==> src/rtl/loader_pkg.sv <==
// Shared definitions for the instruction-memory boot loader: the FSM state
// encoding, the byte width and the default image-size limit.
package loader_pkg;

  localparam int BYTE_W            = 8;
  localparam int DEFAULT_MAX_WORDS = 256;

  typedef logic [2:0] state_t;

  localparam state_t S_LEN_LO  = 3'd0;
  localparam state_t S_LEN_HI  = 3'd1;
  localparam state_t S_DATA_LO = 3'd2;
  localparam state_t S_DATA_HI = 3'd3;
  localparam state_t S_CHK     = 3'd4;
  localparam state_t S_DONE    = 3'd5;
  localparam state_t S_ERR     = 3'd6;

endpackage

==> src/rtl/loader_checksum.sv <==
// Running XOR over the accepted stream bytes. 'match' compares the byte
// currently on din against everything accumulated so far, so it is valid
// in the same cycle the check byte is presented.
module loader_checksum
  import loader_pkg::*;
(
  input  logic              clk,
  input  logic              clr,
  input  logic              en,
  input  logic [BYTE_W-1:0] din,
  output logic              match
);

  logic [BYTE_W-1:0] acc;

  // Accumulate each enabled byte; clr restarts the image.
  always_ff @(posedge clk) begin
    if (clr) begin
      acc <= '0;
    end else if (en) begin
      acc <= acc ^ din;
    end
  end

  assign match = (din == acc);

endmodule

==> src/rtl/imem_loader.sv <==
// Boot-time loader: parses a length-prefixed little-endian word stream and
// writes it to instruction memory at byte addresses 0, 2, 4, ... while
// holding the CPU in reset. Define LOADER_CHECKSUM_EN to build the trailing
// XOR check byte; without it the stream ends at the last word.
module imem_loader
  import loader_pkg::*;
#(
  parameter int MAX_WORDS = DEFAULT_MAX_WORDS,
  parameter int ADDR_W    = 16
) (
  input  logic              CLK,
  input  logic              RESET,
  input  logic              in_valid,
  input  logic [BYTE_W-1:0] in_data,
  output logic              in_ready,
  output logic              im_we,
  output logic [ADDR_W-1:0] im_addr,
  output logic [15:0]       im_wdata,
  output logic              cpu_hold,
  output logic              done,
  output logic              error,
  output logic [ADDR_W-1:0] words_loaded
);

  state_t            state;
  logic [15:0]       len_q;
  logic [BYTE_W-1:0] wlo;
  logic              accept;
  logic [15:0]       n_hdr;
  logic              last_word;
  logic              chk_match;

  assign accept    = in_valid && in_ready;
  assign n_hdr     = {in_data, len_q[7:0]};
  // Word being written now is index words_loaded; it is the last one when
  // the count after this write reaches the header length.
  assign last_word = ({1'b0, len_q} == (17'(words_loaded) + 17'd1));

`ifdef LOADER_CHECKSUM_EN
  localparam bit CHK_EN = 1'b1;

  loader_checksum u_checksum (
    .clk   (CLK),
    .clr   (RESET),
    .en    (accept && (state != S_CHK)),
    .din   (in_data),
    .match (chk_match)
  );
`else
  localparam bit CHK_EN = 1'b0;
  assign chk_match = 1'b0;
`endif

  // Terminal states stop accepting; the CPU runs only a fully good image.
  assign in_ready = (state != S_DONE) && (state != S_ERR);
  assign cpu_hold = ~done;

  // Stream parser FSM with registered write port and status outputs.
  always_ff @(posedge CLK) begin
    // NOTE: reset is sampled on the clock edge here, so it must sit inside
    // the clocked block rather than in the sensitivity list.
    if (RESET) begin
      state        <= S_LEN_LO;
      len_q        <= '0;
      wlo          <= '0;
      im_we        <= 1'b0;
      im_addr      <= '0;
      im_wdata     <= '0;
      done         <= 1'b0;
      error        <= 1'b0;
      words_loaded <= '0;
    end else begin
      // NOTE: non-blocking assignments keep every register update on this
      // edge based on the pre-edge values, independent of statement order.
      im_we <= 1'b0;
      if (accept) begin
        case (state)
          S_LEN_LO: begin
            len_q[7:0] <= in_data;
            state      <= S_LEN_HI;
          end
          S_LEN_HI: begin
            len_q <= n_hdr;
            if (n_hdr > 16'(MAX_WORDS)) begin
              state <= S_ERR;
              error <= 1'b1;
            end else if (n_hdr == 16'd0) begin
              if (CHK_EN) begin
                state <= S_CHK;
              end else begin
                state <= S_DONE;
                done  <= 1'b1;
              end
            end else begin
              state <= S_DATA_LO;
            end
          end
          S_DATA_LO: begin
            wlo   <= in_data;
            state <= S_DATA_HI;
          end
          S_DATA_HI: begin
            im_we        <= 1'b1;
            im_addr      <= {words_loaded[ADDR_W-2:0], 1'b0};
            im_wdata     <= {in_data, wlo};
            words_loaded <= words_loaded + ADDR_W'(1);
            if (last_word) begin
              if (CHK_EN) begin
                state <= S_CHK;
              end else begin
                state <= S_DONE;
                done  <= 1'b1;
              end
            end else begin
              state <= S_DATA_LO;
            end
          end
          S_CHK: begin
            if (chk_match) begin
              state <= S_DONE;
              done  <= 1'b1;
            end else begin
              state <= S_ERR;
              error <= 1'b1;
            end
          end
          S_DONE, S_ERR: ;
          default: begin
            state <= S_ERR;
            error <= 1'b1;
          end
        endcase
      end
    end
  end

endmodule

==> config.mk <==
export PLATFORM = ihp-sg13g2
export DESIGN_NAME = imem_loader
export DESIGN_NICKNAME = d
export VERILOG_FILES = /design/src/rtl/loader_pkg.sv /design/src/rtl/loader_checksum.sv /design/src/rtl/imem_loader.sv
export SDC_FILE = /design/constraint.sdc
export NUM_CORES = 1
export LEC_CHECK = 0
export BUFFER_PORTS_ARGS = -buffer_cell sg13g2_buf_1
export CAP_MARGIN = 20
export CORE_ASPECT_RATIO = 1.5
export CORE_UTILIZATION = 55
export CTS_BUF_LIST = sg13g2_buf_4 sg13g2_buf_8 sg13g2_buf_16
export CTS_CLUSTER_SIZE = 8
export DETAILED_ROUTE_END_ITERATION = 6
export PLACE_DENSITY = 0.79
export SLEW_MARGIN = 0
export SYNTH_ARGS = -nofsm -noshare
export SYNTH_HDL_FRONTEND = slang
export SYNTH_SLANG_ARGS = --single-unit
==> constraint.sdc <==
create_clock -name CLK -period 4.8 [get_ports CLK]
set_input_delay 0.24 -clock CLK [delete_from_list [all_inputs] [get_ports CLK]]
set_output_delay 0.24 -clock CLK [all_outputs]
set_load 0.01 [all_outputs]
* Word level (Yosys, flattened, before mapping) *
Index checks and enable logic that the tools add are counted.

word-level totals
  word-level logic and storage cells = 55
  output and inout port bits = 53
  bits in registers = 77

cells by class
  add/sub/neg operators = 2
  bitwise gates (word level) = 4
  equal/unequal tests = 12
  mux-type cells = 11
  order comparisons = 1
  reduce and logical (&&, ||, !) cells = 15

operators with widths
  kind                                                  count
  adder 16 x 1 -> 17 bit (second input constant)        1
  equality test 16 x 17 -> 1 bit                        1
  adder 16 x 1 -> 16 bit (second input constant)        1
  > comparator 16 x 9 -> 1 bit (second input constant)  1
  zero test 16 bit                                      1
  case mux 3 bit (5 select lines)                       1
  AND reduction 2 bit                                   5
  2-to-1 mux 3 bit                                      3
  != test 2 bit (second input constant)                 4
  equality test 3 x 2 -> 1 bit (second input constant)  2
  equality test 3 bit (second input constant)           2
  != test 3 bit (second input constant)                 2
  2-to-1 mux 1 bit                                      5
  AND reduction 5 bit                                   1
  OR reduction 5 bit                                    1
  inverter 1 bit                                        4
  case mux 1 bit (2 select lines)                       2
  OR reduction 2 bit                                    2
  equality test 3 x 1 -> 1 bit (second input constant)  1
  zero test 3 bit                                       1
  AND reduction 3 bit                                   1
  logical AND 1 bit                                     2
  nonzero test 2 bit                                    1

* Depth between registers and ports, before layout *
Gate-level depths: netlist of run 1.

  word-level depth = 5
  mapped depth = 8
  depth with buffers taken out = 7

* Worst setup path before layout of run 1 *
OpenSTA, ideal clock, no wires.

  path kind = flip-flop to flip-flop
  start point = register words_loaded[4]
  end point = register state[2]
  library setup time = 0.138 ns
  arrival time = 1.468 ns
  clock period less this slack = 1.606 ns
  path slack = 3.194 ns
  stages on the path, launching flop included = 8
  cell sequence = dfrbpq_1 nand3_1 or2_1 nor4_1 mux2_1 nor4_2 nand3b_1 a221oi_1

on the way
  longest elaborated chain between the ends = 4

RTL lines
  what                             line                RTL
  start, declared                  imem_loader.sv:22   output logic [ADDR_W-1:0] words_loaded
  start signal, assigned           imem_loader.sv:106  words_loaded <= words_loaded + ADDR_W'(1);
  adder 16 x 1 -> 17 bit           imem_loader.sv:37   assign last_word = ({1'b0, len_q} == (17'(words_loaded) + 17'd1));
  equality test 16 x 17 -> 1 bit   imem_loader.sv:37
  2-to-1 mux 3 bit                 imem_loader.sv:107  if (last_word) begin
  case mux 3 bit (5 select lines)  imem_loader.sv:77   case (state)
  end signal, assigned             imem_loader.sv:80   state <= S_LEN_HI;
  end signal, assigned             imem_loader.sv:109  state <= S_CHK;
  end signal, assigned             imem_loader.sv:111  state <= S_DONE;
  end, declared                    imem_loader.sv:25   state_t state;

Every way passes these cells.
A chain may end at the register's enable or synchronous reset.

* Final worst setup path of run 1 *
Same ends and word-level chain as after synthesis.

==> results of run 1 <==
what timing repair did:
action / in CTS / in global routing
setup buffers: 0 / 0
hold buffers: 0 / 1
hold endpoints to repair: 0 / 1
logic make-up after synthesis:
kind of cell | synth area share, %
simple gates | 24.85
flops | 53.36
compound gates | 9.727
xor+xnor | 6.571
buf+inv | 3.747
mux | 1.540
other cells | 0.2053
where the power goes:
part           switching, W  internal [W]
combinational     0.0000384     0.0000190
sequential       0.00000645      0.000881
clock              0.000204      0.000511
critical path, cell delays in order (launching register included):
cell	delay, ns
dfrbpq_1	0.26
nand3_1	0.27
or2_1	0.22
nor4_1	0.27
mux2_1	0.23
nor4_2	0.22
nand3b_1	0.16
a221oi_1	0.18
routing by layer:
metal	vias to the layer above	GRT usage (%)	share of wire (%)
Metal1	1755	-	-
Metal5	-	0	0
Metal4	0	0.1029	3.2
Metal2	1488	22.88	57
Metal3	85	12.29	40
synth_stat cells:
cell type  number  area, µm²
nand3_1         8      72.58
nand2b_1        4      36.29
nor4_1          5      54.43
a22oi_1         1      10.85
buf_1          23      166.9
tiehi           1      7.258
o21ai_1         5      45.36
buf_16          1      45.36
and2_1          6      54.43
nor2_1         25      181.4
xor2_1         12      174.2
a21o_1          1      12.70
or2_1           3      27.22
and3_1          3      38.10
nand3b_1        2      25.40
mux2_1          6      108.9
nor4_2          3      65.32
nand2_1       130      943.5
xnor2_1        20      290.3
and4_1          2      29.03
nor2b_1         9      81.65
a21oi_1        65      589.7
tielo           1      7.258
inv_1           7      38.10
a221oi_1        2      29.03
nor3_1          9      81.65
buf_4           1      14.52
nand4_1         6      65.32
dfrbpq_1       77       3772
area by class of cell:
cell class / instances / area [µm²]
Clock buffer: 17 / 740.3
Clock inverter: 3 / 16.33
Fill cell: 590 / 3721
Inverter: 7 / 38.10
Multi-Input combinational cell: 327 / 3017
Sequential cell: 77 / 3772
Tie cell: 78 / 566.1
Timing Repair Buffer: 91 / 669.5
registers in the layout, indices dropped and copies added, names as in the netlist:
register      flops
im_wdata         16
state             3
words_loaded     16
len_q            16
wlo               8
im_addr          15
done              1
error             1
im_we             1
worst min-delay path by stage:
stage                     from           end
floorplan               wlo[0]   im_wdata[0]
global placement         error         error
detailed placement       error         error
CTS                      RESET  im_wdata[11]
global route        in_data[7]  im_wdata[15]
finish              in_data[6]      len_q[6]
stage by stage:
| stage | setup slack (ns) | total power [W] |
|---|---|---|
| 5_1_grt | 2.714 | 0.001709 |
| 6_report | 2.850 | 0.001661 |
| 2_1_floorplan | 3.194 | 0.0009348 |
| 4_1_cts | 2.869 | 0.001672 |
| 3_5_place_dp | 2.899 | 0.0009521 |
| 3_3_place_gp | 3.048 | 0.0009503 |
==> metrics.yaml, run 1 <==
die_x_um: 127.6
ir_drop_mv: 1.414
stdcell_area_um2: 8820
max-slew-margin-rel_pct: 79.39
synth.avg_cell_area_um2: 16.14
worst_hold_slack_ns: 0.02688
fp.dieH_um: 173.9
antenna_found_initial: 0
grt_max_degree: 17
cts_htree_levels: 4
finalCritPeriodShare_pct: 40.63
numPortBuffers: 62
violations: "fanout limit"
metal4_length_um: 412
drive_above_1_share_pct: 3.333
mostFrequentLayoutCells: "nand2_1 (130), buf_1 (90), dfrbpq_1 (77), tiehi (77), a21oi_1 (65)"
wl_metal2_um: 7342
fanout_violations: 1
ys_seq_area_share_pct: 53.36
syn-cell-area_um2: 7069
wire_per_inst_um: 21.60
firstDrtPassIters: 4
rows: 36
clk_latency_ns: 0.46
finalNetCount: 610
r2r_cells: 7
ys_types: 29
cts_root_buf: "buf_4"
max_freq_mhz: 512.8
start_util_pct: 56.37
path_class: "flop to flop"
stdcell_count: 600
period_minus_slack_ns: 1.950
first_iter_violations: 191
r2r_start: "words_loaded[4]"
power_density_nw_per_um2: 188.3
grt_use_total_pct: 8.558
reg2reg_slack_ns: 2.85
finalSetupViolations: 0
worst_setup_path_start_kind: "flop"
outcome: "finished, violations left"
syn_to_final_growth_pct: 24.77
routabilityCongestion: 0.5283
core_um2: 12540
die_area_um2: 22180
crit_start: "words_loaded[4]"
grt_pass1_wl_um: 21280
io_pins: 64
cts_buffers: 17
wl_metal3_um: 5204
postCtsResizedCells: 0
clock_sinks: 77
ant_nets: 0
dp_cells: 579
final_common_cell: "nand2_1"
hold_path.class: "input port to flop"
dpl_cell_area_um2: 8047
totalWireLength_um: 12960
diodes: 0
worstSetupEndpointType: "flop"
clock_skew_ns: 0.005418
hpwl_um: 10220
maxSlewViolCount: 0
min_path_cells: 3
syn_inst: 438
grt_pass1_vias: 3343
cp-endpoint: "state[2]"
power.leakage_nw: 276.9
finalHoldViolCount: 0
fin_setup_tns_ns: 0
cp.arrival_ns: 2.26
synth_seq_cells: 77
max_cap_viol_count: 0
grt_overflow: 0
tightest_slew_ns: 0.5168
max-clock-path-buffers: 2
viasPerCell: 5.547
drc: 0
via_count: 3328
yosys_warnings: 1
grt_setup_unrepaired: "false"
cts_tree: "done"
worstPathMaxFanout: 8
r2r-end: "state[2]"
final_util_pct: 70.33
cts.clk_slew.worst_paths_ns: 0.04
taps: 0
crit_required_ns: 5.11
Note: power is estimated with default switching activity, not from simulation.
==> run 2: changes to the inputs <==
Clock period 4.8 ns to 1.9 ns, I/O delays scaled along.
==> metrics.yaml, run 2 (synthesis results as in run 1) <==
max_cap_viol_count: 0
maxSlewViolCount: 0
fill_cells: 584
cts_htree_levels: 4
syn_to_final_growth_pct: 27.64
finalHoldViolCount: 0
drive_above_1_share_pct: 4.248
hold_path.class: "input port to flop"
wire_per_inst_um: 22.35
finalCritPeriodShare_pct: 92.78
hpwl_um: 10280
worst_setup_path_start_kind: "flop"
stdcell_count: 612
max-clock-path-buffers: 2
worstPathMaxFanout: 8
cts_root_buf: "buf_4"
ir_drop_mv: 5.391
min_path_cells: 3
clock_skew_ns: 0.006634
r2r_cells: 8
regArea_um2: 3776
multiInputGateArea_um2: 3028
top_regs: "im_wdata x16, len_q x16, words_loaded x16"
finalSetupViolations: 0
clock_sinks: 77
core_um2: 12540
crit_required_ns: 2.23
wl_metal2_um: 8092
die_area_um2: 22180
max-slew-margin-rel_pct: 78.18
drc: 0
die_x_um: 127.6
grt_setup_unrepaired: "false"
fp.dieH_um: 173.9
violations: "fanout limit"
ant_nets: 0
rows: 36
start_util_pct: 56.37
metal4_length_um: 342
first_iter_violations: 184
dp_cells: 581
numPortBuffers: 62
grt_use_total_pct: 8.814
final_util_pct: 71.95
outcome: "finished, violations left"
power.leakage_nw: 268.0
path_class: "flop to flop"
postCtsSetupBuffers: 0
finalNetCount: 622
viasPerCell: 5.471
grt_max_degree: 17
tightest_slew_ns: 0.5472
via_count: 3348
fanout_violations: 1
final_common_cell: "nand2_1"
diodes: 0
firstDrtPassIters: 4
cts_buffers: 17
worstSetupEndpointType: "flop"
grt_overflow: 0
fin_setup_tns_ns: 0
routabilityCongestion: 0.5040
period_minus_slack_ns: 1.763
cts.clk_slew.worst_paths_ns: 0.04
clk_latency_ns: 0.47
max_freq_mhz: 567.3
taps: 0
mostFrequentLayoutCells: "nand2_1 (130), buf_1 (89), tiehi (77), dfrbpq_1 (75), a21oi_1 (65)"
antenna_found_initial: 0
io_pins: 64
grt_pass1_wl_um: 21690
cp.arrival_ns: 2.09
grt_pass1_vias: 3382
totalWireLength_um: 13680
wl_metal3_um: 5244
cts_tree: "done"
power_density_nw_per_um2: 467.8
run 2: cell count changes in the layout (fill, tap and decap cells not counted):
cell | previous run | this run
buf_4 | 1 | 2
dfrbpq_2 | 0 | 2
buf_1 | 90 | 89
nor4_1 | 5 | 4
dfrbpq_1 | 77 | 75
buf_2 | 0 | 2
nor4_2 | 3 | 4
dlygate4sd3_1 | 1 | 11
run 2: final cells by class:
class	count	area share, %
Clock inverter	3	0.1810
Sequential cell	77	41.85
Timing Repair Buffer	103	9.511
Inverter	7	0.4223
Tie cell	78	6.274
Clock buffer	17	8.204
Multi-Input combinational cell	327	33.56
run 2: per-stage QoR:
step | hold WS (ns) | instance area [µm²] | worst slack (ns) | total power, W
3_5_place_dp | 0.2871 | 8065 | 0.1293 | 0.002406
3_3_place_gp | 0.2816 | 8065 | 0.2128 | 0.002402
4_1_cts | 0.1656 | 9001 | 0.09426 | 0.004237
6_report | 0.2053 | 9023 | 0.1371 | 0.004221
5_1_grt | 0.1944 | 9023 | 0.008480 | 0.004340
2_1_floorplan | 0.2008 | 7620 | 0.2936 | 0.002362
run 2: power breakdown:
group	switching (W)	total, W	internal, W
clock	0.000527	0.00182	0.00129
combinational	0.0000986	0.000158	0.0000589
sequential	0.0000170	0.00224	0.00223
total	0.000643	0.00422	0.00358
run 2: per-layer routing:
metal	up-vias	GRT usage [%]	part of all wire, %
Metal5	-	0	0
Metal4	0	0.2263	2.5
Metal3	68	11.80	38
Metal2	1506	24.52	59
Metal1	1774	-	-
run 2: final timing paths:
path / endpoint / startpoint / slack, ns
worst max-delay path: state[2] / words_loaded[0] / 0.14
worst min-delay path: wlo[4] / RESET / 0.21
worst max register to register: state[2] / words_loaded[0] / 0.14
worst min register to register: error / error / 0.30
run 2: repair_timing:
action / in CTS / in global routing
resized for setup: 0 / 5
setup endpoints to repair: 0 / 2
hold buffers: 11 / 0
endpoints found under the hold margin: 41 / 0
run 2: worst max-delay path, stage by stage, from the launching register on:
cell and delay [ns]:
dfrbpq_1 0.25, nand4_1 0.20, buf_4 0.15, nor4_2 0.20
xnor2_1 0.15, nand4_1 0.15, nor4_2 0.22, nand3b_1 0.14
a221oi_1 0.15
==> run 3: changes to the inputs <==
Settings changed: BUFFER_PORTS_ARGS -buffer_cell sg13g2_buf_1 to -buffer_cell sg13g2_buf_2.
==> metrics.yaml, run 3 (synthesis results as in run 1) <==
dp_cells: 582
dpl_cell_area_um2: 8183
top_regs: "im_wdata x16, len_q x16, words_loaded x16"
wl_metal3_um: 5060
fanout_violations: 1
max-clock-path-buffers: 2
clock_sinks: 77
worst_setup_path_start_kind: "flop"
tightest_slew_ns: 0.5909
routabilityCongestion: 0.5137
start_util_pct: 56.37
cts_buffers: 17
p_int_w: 0.003579
cts.clk_slew.worst_paths_ns: 0.04
fp.dieH_um: 173.9
outcome: "finished, violations left"
cts_tree: "done"
multiInputGateArea_um2: 3017
stdcell_count: 614
final_common_cell: "nand2_1"
grt_overflow: 0
pwr-share-comb_pct: 3.9
ant_nets: 0
fin_ws_ns: 0.1153
drive_above_1_share_pct: 13.84
grt_pass1_vias: 3372
fin_setup_tns_ns: 0
syn_to_final_growth_pct: 29.16
numPortBuffers: 62
diodes: 0
first_iter_violations: 272
via_count: 3378
metal4_length_um: 545
worstPathMaxFanout: 8
cts_htree_levels: 4
max_cap_viol_count: 0
cp.arrival_ns: 2.11
min_path_cells: 3
p_sw_w: 0.0006386
cp_slowest_cell: "dfrbpq_1"
hold_start: "RESET"
max_freq_mhz: 560.3
regArea_um2: 3772
cts_root_buf: "buf_4"
die_area_um2: 22180
firstDrtPassIters: 4
power.leakage_nw: 266.2
r2r-end: "state[2]"
fill_cells: 578
clock_power_share_pct: 43.0
post-place-ws_ns: 0.1130
core_um2: 12540
hold_path.class: "input port to flop"
period_minus_slack_ns: 1.785
critPathMaxStageDelay_ns: 0.27
clk_latency_ns: 0.46
rows: 36
finalSetupViolations: 0
hpwl_um: 10350
taps: 0
finalNetCount: 624
path_class: "flop to flop"
r2r_cells: 9
grt_setup_unrepaired: "false"
ir_drop_mv: 5.514
grt_max_degree: 17
switching_share_pct: 15.14
finalCritPeriodShare_pct: 93.93
totalWireLength_um: 13510
reg2reg_slack_ns: 0.12
crit_chain: "nand4_1, buf_2, nor4_2, xnor2_1, nand4_1, nor4_2, buf_2, nand3b_1, a221oi_1"
viasPerCell: 5.502
holdPathEnd: "im_wdata[12]"
crit_required_ns: 2.23
drc: 0
io_pins: 64
clock_skew_ns: 0.006889
die_x_um: 127.6
max-slew-margin-rel_pct: 76.44
finalHoldViolCount: 0
grt_use_total_pct: 8.920
wire_per_inst_um: 22.01
worstSetupEndpointType: "flop"
grt_pass1_wl_um: 21820
wl_metal2_um: 7908
stdcell_area_um2: 9130
maxSlewViolCount: 0
antenna_found_initial: 0
pwr-share-seq_pct: 53.2
power_density_nw_per_um2: 462.0
violations: "fanout limit"
r2r_start: "words_loaded[1]"
mostFrequentLayoutCells: "nand2_1 (130), dfrbpq_1 (77), tiehi (77), a21oi_1 (65), buf_2 (65)"
run 3: cell types whose count changed in the layout (fill, tap and decap cells not counted), sizes merged:
cell	delta
buf	+2
run 3: final cells by class:
type                    count  share of cell area [%]
clock inverters             3                  0.1789
inverters                   7                  0.4173
clock buffers              17                   8.108
multi-input cells         327                   33.05
flip-flops and latches     77                   41.32
repair buffers            105                   10.73
tie cells                  78                   6.200
run 3: through the flow:
step | hold WS [ns] | utilization (%) | power, W
2_1_floorplan | 0.2008 | - | 0.002362
5_1_grt | 0.1535 | 72.80 | 0.004347
3_5_place_dp | 0.2503 | 65.25 | 0.002411
4_1_cts | 0.1272 | 72.71 | 0.004237
3_3_place_gp | 0.2456 | 65.25 | 0.002405
6_report | 0.1677 | 72.80 | 0.004218
run 3: how the worst max path moves through the flow:
stage	startpoint	endpoint	slack, ns	cells past startpoint
global route	words_loaded[1]	state[2]	0.02	9
detailed placement	words_loaded[1]	state[2]	0.11	8
floorplan	words_loaded[4]	state[2]	0.29	7
finish	words_loaded[1]	state[2]	0.12	9
CTS	words_loaded[1]	state[2]	0.09	8
global placement	words_loaded[3]	state[2]	0.21	7
run 3: what timing repair did:
item | 4_1_cts | 5_1_grt
hold buffers | 11 | 0
setup buffers | 0 | 1
setup endpoints to repair | 0 | 2
gates resized for setup | 0 | 1
hold endpoints to repair | 38 | 0
run 3: per-layer routing:
metal | track usage, % | part of all wire (%)
Metal2 | 24.99 | 59
Metal3 | 11.85 | 37
Metal4 | 0.1646 | 4.0
Metal5 | 0 | 0
run 3: worst max-delay path, delay by kind of cell (launching register included):
family                    cells  cell delay, ns
buffers and inverters         2            0.30
AOI/OAI and AO/OA             1            0.15
xor gates and xnor gates      1            0.13
DFF                           1            0.27
and+or+nand+nor               5            0.80
run 3: power by group through the flow:
stage	clock network, W	logic (W)	registers (W)
after floorplan	0	0.000102	0.00226
after global placement	0	0.000140	0.00227
after detailed placement	0	0.000144	0.00227
after CTS	0.00184	0.000158	0.00224
after global routing	0.00192	0.000183	0.00224
final	0.00181	0.000163	0.00224
